$ cat config.mk
export PLATFORM = asap7
export DESIGN_NAME = timer_dev
export DESIGN_NICKNAME = d
export VERILOG_FILES = /design/src/rtl/timer_dev_pkg.sv /design/src/rtl/timer_dev.sv
export SDC_FILE = /design/constraint.sdc
export NUM_CORES = 1
export LEC_CHECK = 0
export BUFFER_PORTS_ARGS = -buffer_cell BUFx2_ASAP7_75t_R
export CAP_MARGIN = 20
export CORE_UTILIZATION = 50
export CORNER = TC
export DETAILED_ROUTE_END_ITERATION = 16
export PLACE_DENSITY = 0.84
export SETUP_SLACK_MARGIN = 40.0
export SLEW_MARGIN = 20
export SYNTH_ARGS = -nofsm -noshare
export SYNTH_HDL_FRONTEND = slang
export SYNTH_SLANG_ARGS = --single-unit
export TNS_END_PERCENT = 30
$ cat constraint.sdc
# times in ps, capacitances in fF
create_clock -name clk -period 880 [get_ports clk]
set_input_delay 0 -clock clk [delete_from_list [all_inputs] [get_ports clk]]
set_output_delay 0 -clock clk [all_outputs]
set_load 0.5 [all_outputs]
$ cat src/rtl/timer_dev_pkg.sv
// Shared types and register-map constants for the memory-mapped countdown timer.
package timer_dev_pkg;

  localparam int unsigned ADDR_W = 32;
  localparam int unsigned DATA_W = 32;

  // Word offsets within the timer window, taken from Addr[3:2]
  localparam logic [1:0] OFF_CTRL   = 2'd0;
  localparam logic [1:0] OFF_PRESET = 2'd1;
  localparam logic [1:0] OFF_COUNT  = 2'd2;

  localparam logic [1:0] MODE_PERIODIC = 2'b01;

  typedef enum logic [1:0] {
    ST_IDLE = 2'd0,
    ST_LOAD = 2'd1,
    ST_CNT  = 2'd2,
    ST_INT  = 2'd3
  } state_t;

  // CTRL layout: [3] IM, [2:1] Mode, [0] Enable
  typedef struct packed {
    logic       im;
    logic [1:0] mode;
    logic       en;
  } ctrl_t;

endpackage

$ cat src/rtl/timer_dev.sv
// Memory-mapped countdown timer: CTRL/PRESET/COUNT registers, load/count FSM and
// an expiry flag that drives IRQ to CP0 when unmasked.
module timer_dev
  import timer_dev_pkg::*;
#(
  parameter logic [31:0] BASE_ADDR = 32'h0000_7F00,
  parameter int unsigned CNT_W     = 32
) (
  input  logic              clk,
  input  logic              reset,
  input  logic [ADDR_W-1:0] Addr,
  input  logic              WE,
  input  logic [DATA_W-1:0] Din,
  output logic [DATA_W-1:0] Dout,
  output logic              IRQ
);

  state_t           state_q, state_d;
  ctrl_t            ctrl_q, ctrl_d;
  logic [CNT_W-1:0] preset_q;
  logic [CNT_W-1:0] count_q, count_d;
  logic             flag_q, flag_d;

  logic hit;
  logic wr_ctrl;
  logic wr_preset;
  logic unused_ok;

  assign hit       = (Addr[31:4] == BASE_ADDR[31:4]);
  assign wr_ctrl   = WE && hit && (Addr[3:2] == OFF_CTRL);
  assign wr_preset = WE && hit && (Addr[3:2] == OFF_PRESET);
  assign unused_ok = ^{Addr[1:0], Din};

  // State and register updates
  always_ff @(posedge clk or negedge reset) begin
    if (!reset) begin
      state_q  <= ST_IDLE;
      ctrl_q   <= '0;
      preset_q <= '0;
      count_q  <= '0;
      flag_q   <= 1'b0;
    end else begin
      state_q <= state_d;
      ctrl_q  <= ctrl_d;
      count_q <= count_d;
      flag_q  <= flag_d;
      if (wr_preset) preset_q <= CNT_W'(Din);
    end
  end

  // Next-state, count and flag logic; a CTRL write overrides the FSM's own Enable clear
  always_comb begin
    state_d = state_q;
    ctrl_d  = ctrl_q;
    count_d = count_q;
    flag_d  = flag_q;

    if (wr_ctrl || wr_preset) flag_d = 1'b0;

    case (state_q)
      ST_IDLE: begin
        if (ctrl_q.en) state_d = ST_LOAD;
      end
      ST_LOAD: begin
        count_d = preset_q;
        state_d = ST_CNT;
      end
      ST_CNT: begin
        if (!ctrl_q.en) begin
          state_d = ST_IDLE;
        end else if (count_q > CNT_W'(1)) begin
          count_d = count_q - CNT_W'(1);
        end else begin
          count_d = '0;
          flag_d  = 1'b1;
          state_d = ST_INT;
        end
      end
      ST_INT: begin
        if (ctrl_q.mode == MODE_PERIODIC) begin
          flag_d  = 1'b0;
          state_d = ST_LOAD;
        end else begin
          ctrl_d.en = 1'b0;
          state_d   = ST_IDLE;
        end
      end
      default: state_d = ST_IDLE;
    endcase

    // Disabling through CTRL stops immediately and freezes COUNT
    if (wr_ctrl) begin
      ctrl_d = ctrl_t'(Din[3:0]);
      if (!Din[0]) begin
        state_d = ST_IDLE;
        count_d = count_q;
        flag_d  = 1'b0;
      end
    end
  end

  // Read mux, zero-extended; anything outside the three registers reads 0
  always_comb begin
    Dout = '0;
    if (hit) begin
      case (Addr[3:2])
        OFF_CTRL:   Dout = DATA_W'(ctrl_q);
        OFF_PRESET: Dout = DATA_W'(preset_q);
        OFF_COUNT:  Dout = DATA_W'(count_q);
        default:    Dout = '0;
      endcase
    end
  end

  assign IRQ = flag_q & ctrl_q.im;

endmodule
==> impl_results.md, run 1 <==
* Mapped Area at 66.8 um^2
* Startpoint types: input pin
* Final ANT Viol Nets at 0
* Slew @ Worst Pin at around 240 ps
* Antenna Cells at 0
* Final Cell Area at ~87 um^2
* Outcome: complete, no violations
* Share of cells above drive strength 1 at between 40% and 50%
* Global route hottest layer: M3
* FF-to-FF End: count_q[0]$_DFFE_PN0P_
* H-tree levels at 3
* Post-synthesis sequential area ratio at between 40% and 50%
* Commonest non-fill, non-tap cells in the layout: 202 x BUFx2, 71 x DFFASRHQNx1, 71 x TIEHIx1
* PD cells at about 3000 mW/mm^2
* DP Area at just under 80 um^2
* Via count of the first global-routing pass at approximately 5500
* Worst EP arrival at around 550 ps
* Final Instance Count excl. Fillers at 827
* Initial Util at approximately half
* Clock Skews at 3.85 ps
* Starting DRT DRC Count at ~170
* RD Place Congestion at roughly 0.58
* Longest Clk Path Bufs at 2
* Post-Place Cells at 710
* Clock slew at reported path FFs at ~20 ps
* # DRC at 0
* Top-area cell type share of the netlist area at about two fifths
* Max_slew headroom at ~25%
* GRT overflow at 0
* Clock sinks at between 70 and 80
* Post-CTS setup buffers at 0
* Core ar. at 130 um^2
* Min cycle time layout at 506 ps
* I/O pins at 100
* Buf/Inv on CP at 3
* M4 Usage GRT at ~4.5%
* GRT Util Overall at a little over a tenth
* Netlist cell types at 28
* Crit Path Category: in2reg
* P_leak at approximately 80 nW
* Maximum fanout along the worst path at 54
* Final HPWL DP at ~1000 um
* Top Family by Delay on Critical Path: buffers and inverters
* Chip Width at 13.6 um
* TritonCTS Buffers at 9
* Launch point of the worst reg-to-reg path: state_q[1]$_DFF_PN0_
* Slowest cell on crit path: INVx2
* VDD IR-drop max at 1.28 mV
* CP Data Required Time at about 920 ps
* Largest net degree at the start of global routing at between 70 and 80
* CP most frequent cell: OR4x1
* Iteration count of the initial detailed-routing pass at 4
* M2 Use GR at ~22%
* Nets@finish at approximately 810
* Yosys warnings at 1
* Vias per inst at between 6 and 7
* Synth top area cells: DFFASRHQNx1 40%, OA22x2 7.9%, OA21x2 7.2%
* Area Overhead vs Synth at 29.5%
* Die Area at around 180 um^2
* Vias at between 5000 and 6000
* Die height at 13.6 um
* Max incr delay on CP at between 100 and 150 ps
* Endpoints failing setup at 0
* Synthesized area per cell at roughly 0.14 um^2
* # fillers at about 640
* Final Power at ~0.26 mW
* Final hold vios at 0
* Port Buffers at 97
* Total Routed Length at about 1500 um
* Synthesized instance count at just under 500
* Fmax at between 1500 and 2000 MHz
* Commonest non-fill, non-tap cell in the layout: BUFx2
* Period Utilization, post-route at a little under three fifths
* Wire length of the first global-routing pass at about 2500 um
* Critical path capture point type: flop
* M3 Use GR at around 23%
* Setup TNS at 0 ps
* R2r setup slk at around 420 ps
* Routed len/inst at between 1.5 and 2 um
* Post-synth top area cell: DFFASRHQNx1
* CP Cell Sequence: BUFx2, OR4x1, OR5x1, OR4x1, BUFx3, OAI21x1, INVx2, OA211x2, AOI21x1
* CTS tree: done
* Cell depth of the worst flop-to-flop path at 7
* Clock Latency Late Sink at 63 ps
* Synth Register Bits at 71
* Max Cap Viol at 0
* Root buffer cell: BUFx4
* # rows at 42
* Hold Path Class: in2async
* Slew Limit Fails at 0
* RSZ-0062 raised after global routing: false
## worst max path at each step
stage	from	endpoint	depth (start not counted)
floorplan	count_q[0]$_DFFE_PN0P_	count_q[20]$_DFFE_PN0P_	8
global placement	Addr[21]	count_q[0]$_DFFE_PN0P_	9
detailed placement	Addr[21]	count_q[0]$_DFFE_PN0P_	9
CTS	Addr[21]	count_q[0]$_DFFE_PN0P_	9
global route	Addr[21]	count_q[0]$_DFFE_PN0P_	9
finish	Addr[21]	count_q[0]$_DFFE_PN0P_	9
## stage by stage
step                hold slack [ps]  setup WS [ps]  utilization, %
detailed placement             27.3            315            59.4
floorplan                     -21.2            565               -
global placement               27.2            315            58.8
global route                   4.08            359            66.4
CTS                            4.42            383            66.4
finish                         2.32            374            66.4
## where the power goes
group          total (mW)  switching [mW]  leakage [nW]  internal, mW
registers           0.140          0.0259          14.4         0.114
logic              0.0571          0.0241          63.7        0.0329
clock network      0.0646          0.0316          2.00        0.0330
total               0.262          0.0817          80.1         0.180
## registers in the layout, summed over array words and instances, names as in the netlist
signal and cells:
count_q 32, ctrl_q 4, preset_q 32, state_q 2, flag_q 1
## tightest hold or removal path: stages
cell	delay, ps
BUFx2	13
BUFx2	16
BUFx3	81
## kinds of logic (layout without fill, tap and decap cells)
kind of cell | count (synthesis) | after routing | synth area share (%)
AND/OR/NAND/NOR | 146 | 146 | 19.9
buffers and inverters | 86 | 273 | 7.75
other | 1 | 71 | 0.0655
AO/OA/AOI/OAI | 182 | 182 | 32.0
flip-flops | 71 | 71 | 40.3
## synthesized netlist by cell type (all sizes together)
cell type / number
AND2: 14
AND3: 14
AND4: 18
AND5: 4
AO21: 31
AO22: 13
AO221: 3
AO32: 9
AOI21: 13
AOI22: 3
BUF: 35
DFFASRHQN: 71
INV: 51
NAND2: 45
NOR2: 34
OA21: 47
OA211: 2
OA22: 36
OAI21: 14
OAI22: 11
OR2: 3
OR3: 5
OR4: 7
OR5: 2
TIEHI: 1
## metal layers
metal / up-vias / wire [um]
M6: 0 / 0
M3: 430 / 807
M2: 3046 / 492
M7: - / 0
M5: 0 / 49
M1: 2166 / -
M4: 57 / 191
## layout make-up
cell class,count,area [um^2],area share (%)
multi-input combinational,328,34.7,40.1
tie,71,3.11,3.59
inverter,51,2.25,2.59
clock buffer,15,1.66,1.92
tap,84,2.45,2.83
timing repair buffer,207,15.5,17.9
sequential,71,26.9,31.1
## timing repair
item                                   in CTS  in global routing
endpoints found under the hold margin     109                  0
hold buffers                              102                  0
gates resized for setup                     0                  0
Note: power is estimated with default switching activity, not from simulation.
==> run 2, diff against run 1 <==
--- a/config.mk
+++ b/config.mk
@@ -10,7 +10,7 @@
 export CORE_UTILIZATION = 50
 export CORNER = TC
 export DETAILED_ROUTE_END_ITERATION = 16
-export PLACE_DENSITY = 0.84
+export PLACE_DENSITY = 0.87
 export SETUP_SLACK_MARGIN = 40.0
 export SLEW_MARGIN = 20
 export SYNTH_ARGS = -nofsm -noshare
==> constraint.sdc (replaced) <==
# times in ps, capacitances in fF
create_clock -name clk -period 450 [get_ports clk]
set_input_delay 0 -clock clk [delete_from_list [all_inputs] [get_ports clk]]
set_output_delay 0 -clock clk [all_outputs]
set_load 0.5 [all_outputs]
==> run 2 against run 1 <==
  * Sequential power grew 96%
  * Die area unchanged
  * Combinational power up 98%
  * Critical path depth decreased by 2
==> impl_results.md, run 2 (synthesized netlist as in run 1, its figures left out) <==
* Final hold vios at 0
* Clock slew at reported path FFs at between 20 and 25 ps
* Chip Width at 13.6 um
* Sequential share of power at between 50% and 60%
* Slew @ Worst Pin at ~190 ps
* Setup TNS at 0 ps
* GRT overflow at 0
* Combinational power share at between 20% and 30%
* PD cells at about 6100 mW/mm^2
* Core ar. at 130 um^2
* I/O pins at 100
* Crit Path Category: reg2reg
* Max_slew headroom at 40.6%
* # hold bufs at CTS at around 110
* Share of cells above drive strength 1 at approximately 44%
* Outcome: complete, no violations
* Via count of the first global-routing pass at 5657
* GRT Util Overall at 11.1%
* Slew Limit Fails at 0
* Longest Clk Path Bufs at 2
* Vias per inst at roughly 7.0
* CTS tree: done
* # rows at between 40 and 50
* Total Routed Length at 1620 um
* P_sw at 0.166 mW
* Post-CTS setup buffers at 0
* Wire length on M2 at about 500 um
* Final Power at 0.530 mW
* P_leak at slightly above 80 nW
* Endpoints failing setup at 0
* Sw Ratio at 31.3%
* RSZ-0062 raised after global routing: false
* Root buffer cell: BUFx4
* Die Area at 184 um^2
* Final HPWL DP at around 1100 um
* Clock sinks at 71
* Vias at just under 6000
* Starting DRT DRC Count at about 150
* CP Data Required Time at just over 500 ps
* Final ANT Viol Nets at 0
* Post-Place Cells at between 700 and 800
* Pint at ~0.36 mW
* VDD IR-drop max at approximately 2.1 mV
* Clock Latency Late Sink at about 65 ps
* Period Utilization, post-route at about 80%
* Setup WS post-layout at 90.8 ps
* Max Cap Viol at 0
* TritonCTS Buffers at 9
* Fmax at between 2000 and 3000 MHz
* H-tree levels at 3
* Worst EP arrival at between 400 and 500 ps
* Maximum fanout along the worst path at 14
* Hold Path Class: in2reg
* Routed wl M3 at approximately 830 um
* Post-cts resize count at 0
* Clk pwr share at approximately 27%
* R2r setup slk at approximately 90 ps
* WL M4 at ~210 um
* Commonest non-fill, non-tap cell in the layout: BUFx2
* Nets@finish at 813
* Critical path capture point type: flop
* Wire length of the first global-routing pass at about 2600 um
* Initial Util at about half
* Clock Skews at between 5 and 6 ps
* Startpoint types: flop
* # DRC at 0
* Die height at between 10 and 15 um
* Top flop regs: count_q x32, preset_q x32, ctrl_q x4
* Routed len/inst at 1.93 um
* Iteration count of the initial detailed-routing pass at 4
* Min cycle time layout at roughly 360 ps
* Antenna Cells at 0
* Area Overhead vs Synth at 30.6%
* Port Buffers at slightly below 100
* RD Place Congestion at 0.578
* Largest net degree at the start of global routing at between 60 and 70
* Setup WS pre-CTS at just over 90 ps
* Final Instance Count excl. Fillers at approximately 840
* Commonest non-fill, non-tap cells in the layout: 204 x BUFx2, 71 x DFFASRHQNx1, 71 x TIEHIx1
run 2: cell types whose count changed in the layout (fill, tap and decap cells not counted), sizes merged:
| cell | delta |
|---|---|
| INV | +1 |
| BUF | +7 |
run 2: metal layers:
metal / GRT usage (%) / share of wire, % / up-vias
M1: - / - / 2181
M4: 4.37 / 13 / 81
M3: 24.0 / 52 / 506
M7: 0 / 0 / -
M5: 2.87 / 3.6 / 0
M2: 22.9 / 31 / 3117
M6: 0 / 0 / 0
run 2: worst max-delay path, stage by stage (launching register included):
cell	delay, ps
DFFASRHQNx1	80
AND4x1	52
AND4x1	62
AOI21x1	52
BUFx6f	40
AND4x1	21
AO21x1	22
AO21x1	20
run 2: layout make-up:
| type | count | area [um^2] |
|---|---|---|
| multi-input cells | 328 | 34.7 |
| repair buffers | 214 | 16.0 |
| flip-flops and latches | 71 | 26.9 |
| tie cells | 71 | 3.11 |
| clock inverters | 1 | 0.0729 |
| well taps | 84 | 2.45 |
| clock buffers | 15 | 1.85 |
| fillers | 668 | 43.2 |
| inverters | 51 | 2.25 |
run 2: final timing paths:
path / depth (start not counted) / start / endpoint
max: 7 / count_q[8]$_DFFE_PN0P_ / count_q[29]$_DFFE_PN0P_
min: 3 / Addr[2] / state_q[0]$_DFF_PN0_
max reg2reg: 7 / count_q[8]$_DFFE_PN0P_ / count_q[29]$_DFFE_PN0P_
min reg2reg: 1 / count_q[30]$_DFFE_PN0P_ / count_q[30]$_DFFE_PN0P_
max in group asynchronous: 5 / reset / preset_q[21]$_DFFE_PN0P_
min in group asynchronous: 5 / reset / count_q[24]$_DFFE_PN0P_
run 2: through the flow:
stage / utilization, % / instance area (um^2) / hold slack (ps)
final: 66.9 / 87.3 / 4.44
after global routing: 66.9 / 87.3 / 2.28
after CTS: 66.8 / 87.1 / 3.60
after detailed placement: 59.5 / 77.6 / 27.3
after global placement: 59.5 / 77.6 / 27.2
after floorplan: - / 69.9 / -21.2
run 2: power groups by stage:
stage	sequential [mW]	combinational, mW	clock, mW
after floorplan	0.270	0.0813	0
after global placement	0.277	0.0977	0
after detailed placement	0.279	0.101	0
after CTS	0.273	0.112	0.143
after global routing	0.277	0.118	0.150
final	0.275	0.113	0.142
==> run 3, diff against run 2 <==
==> constraint.sdc (replaced) <==
# times in ps, capacitances in fF
create_clock -name clk -period 310 [get_ports clk]
set_input_delay 0 -clock clk [delete_from_list [all_inputs] [get_ports clk]]
set_output_delay 0 -clock clk [all_outputs]
set_load 0.5 [all_outputs]
==> run 3 against run 2 <==
  * Clock power increased by 45%
  * Sequential power up 30%
  * First-iteration DRC count shrank 34%
  * Wire length up 4.8%
  * Critical path depth down 1
  * Final cell count rose by 6.3%
  * Power increased by 58%
  * Final area rose by 6.4%
  * Flip-flop and latch count unchanged
  * Worst setup slack worse by 76 ps
  * Fmax grew 22%
  * Critical path type unchanged
  * Critical endpoint unchanged
  * Largest power group unchanged
==> impl_results.md, run 3 (synthesized netlist as in run 1, its figures left out) <==
* Outcome: complete, no violations
* Share of cells above drive strength 1 at 49.0%
* Setup TNS at 0 ps
* # DRC at 0
* Clock Skews at roughly 4.5 ps
* GRT overflow at 0
* Clock sinks at slightly above 70
* Vias per inst at around 7
* Sequential share of power at 42.8%
* Vias at roughly 6000
* Combinational power share at approximately 33%
* Period Utilization, post-route at 95.1%
* P_leak at approximately 94 nW
* Startpoint types: flop
* Slew Limit Fails at 0
* CP Data Required Time at roughly 360 ps
* Sw Ratio at 30.6%
* Final HPWL DP at approximately 1100 um
* Die Area at 184 um^2
* Critical path capture point type: flop
* Area Overhead vs Synth at 39.0%
* Maximum fanout along the worst path at 8
* I/O pins at 100
* Die height at 13.6 um
* Starting DRT DRC Count at 99
* Total Routed Length at between 1500 and 2000 um
* RD Place Congestion at 0.594
* Final Power at about 0.84 mW
* Crit Path Category: reg2reg
* Largest net degree at the start of global routing at 47
* Core ar. at 130 um^2
* Via count of the first global-routing pass at about 6000
* Routed len/inst at 1.91 um
* Port Buffers at 97
* PD cells at 9010 mW/mm^2
* Antenna Cells at 0
* Max_slew headroom at a little under a third
* Max Cap Viol at 0
* Hold Path Class: in2reg
* # rows at between 40 and 50
* Top flop regs: count_q x32, preset_q x32, ctrl_q x4
* Pint at around 0.58 mW
* P_sw at 0.256 mW
* H-tree levels at 3
* Clock slew at reported path FFs at around 23 ps
* Final ANT Viol Nets at 0
* CTS tree: done
* Iteration count of the initial detailed-routing pass at 6
* Nets@finish at 866
* Chip Width at ~14 um
* Worst EP arrival at 340 ps
* Clock Latency Late Sink at approximately 64 ps
* Slew @ Worst Pin at ~220 ps
* Wire length of the first global-routing pass at between 2000 and 3000 um
* Fmax at about 3400 MHz
* Clk pwr share at ~25%
* Initial Util at 51.2%
* Commonest non-fill, non-tap cell in the layout: BUFx2
* Longest Clk Path Bufs at 2
* Final hold vios at 0
* TritonCTS Buffers at 9
* Worst hold margin at approximately 6.3 ps
* RSZ-0062 raised after global routing: true
* Commonest non-fill, non-tap cells in the layout: 205 x BUFx2, 71 x DFFASRHQNx1, 71 x TIEHIx1
* VDD IR-drop max at approximately 3.5 mV
* GRT Util Overall at between 10% and 20%
* Endpoints failing setup at 0
* Root buffer cell: BUFx4
* Min cycle time layout at 295 ps
[run 3: cell types whose count changed in the layout (fill, tap and decap cells not counted), moves of 2 or more]
cell,delta
AND4x1,-3
BUFx3,+46
AND3x1,-2
AND4x2,+3
BUFx6f,+2
AND3x4,+2
[run 3: power groups by stage]
stage	Clock, mW	Combinational [mW]	Sequential, mW
floorplan	0	0.119	0.392
global placement	0	0.234	0.366
detailed placement	0	0.240	0.367
CTS	0.206	0.263	0.357
global route	0.215	0.284	0.360
finish	0.206	0.273	0.358
[run 3: final timing paths]
path                                      endpoint  cells after the start  slack (ps)               startpoint
setup / recovery           count_q[29]$_DFFE_PN0P_                      6          15   count_q[8]$_DFFE_PN0P_
hold / removal                state_q[0]$_DFF_PN0_                      3           6                  Addr[2]
setup reg to reg           count_q[29]$_DFFE_PN0P_                      6          15   count_q[8]$_DFFE_PN0P_
hold reg to reg            count_q[12]$_DFFE_PN0P_                      2          74  count_q[12]$_DFFE_PN0P_
max in group asynchronous         flag_q$_DFF_PN0_                      7         171                    reset
min in group asynchronous   count_q[7]$_DFFE_PN0P_                      6          10                    reset
[run 3: through the flow]
step | area (um^2) | std cells | setup WS (ps) | utilization [%]
detailed placement | 81.0 | 746 | 4.91 | 62.1
CTS | 92.6 | 885 | 22.6 | 71.0
global route | 92.9 | 888 | 11.5 | 71.2
floorplan | 70.4 | 556 | 17.6 | -
finish | 92.9 | 888 | 15.0 | 71.2
global placement | 81.0 | 746 | 10.5 | 62.1
[run 3: layout make-up]
class	count	area [um^2]
Fill cell	631	37.5
Multi-Input combinational cell	328	35.2
Sequential cell	71	26.9
Timing Repair Buffer	267	21.0
Tie cell	71	3.11
Tap cell	84	2.45
Inverter	51	2.26
Clock buffer	15	1.85
Clock inverter	1	0.0729
[run 3: timing repair]
action,4_1_cts,5_1_grt
endpoints found under the hold margin,109,0
setup endpoints to repair,34,52
gates resized for setup,9,2
setup buffers,14,3
hold buffers,106,0
gates cloned,3,0
pin swaps,9,8
[run 3: worst max-delay path: stages (launching register included)]
cell	delay (ps)
DFFASRHQNx1	62
AND4x2	45
AND4x2	55
AND5x2	44
AND4x1	29
AO21x1	18
AO21x1	21
[run 3: per-layer routing]
layer / track usage, % / up-vias / wire (um)
M1: - / 2287 / -
M2: 23.6 / 3249 / 523
M3: 25.6 / 553 / 885
M4: 4.09 / 69 / 228
M5: 3.03 / 0 / 55
M6: 0 / 0 / 0
M7: 0 / - / 0
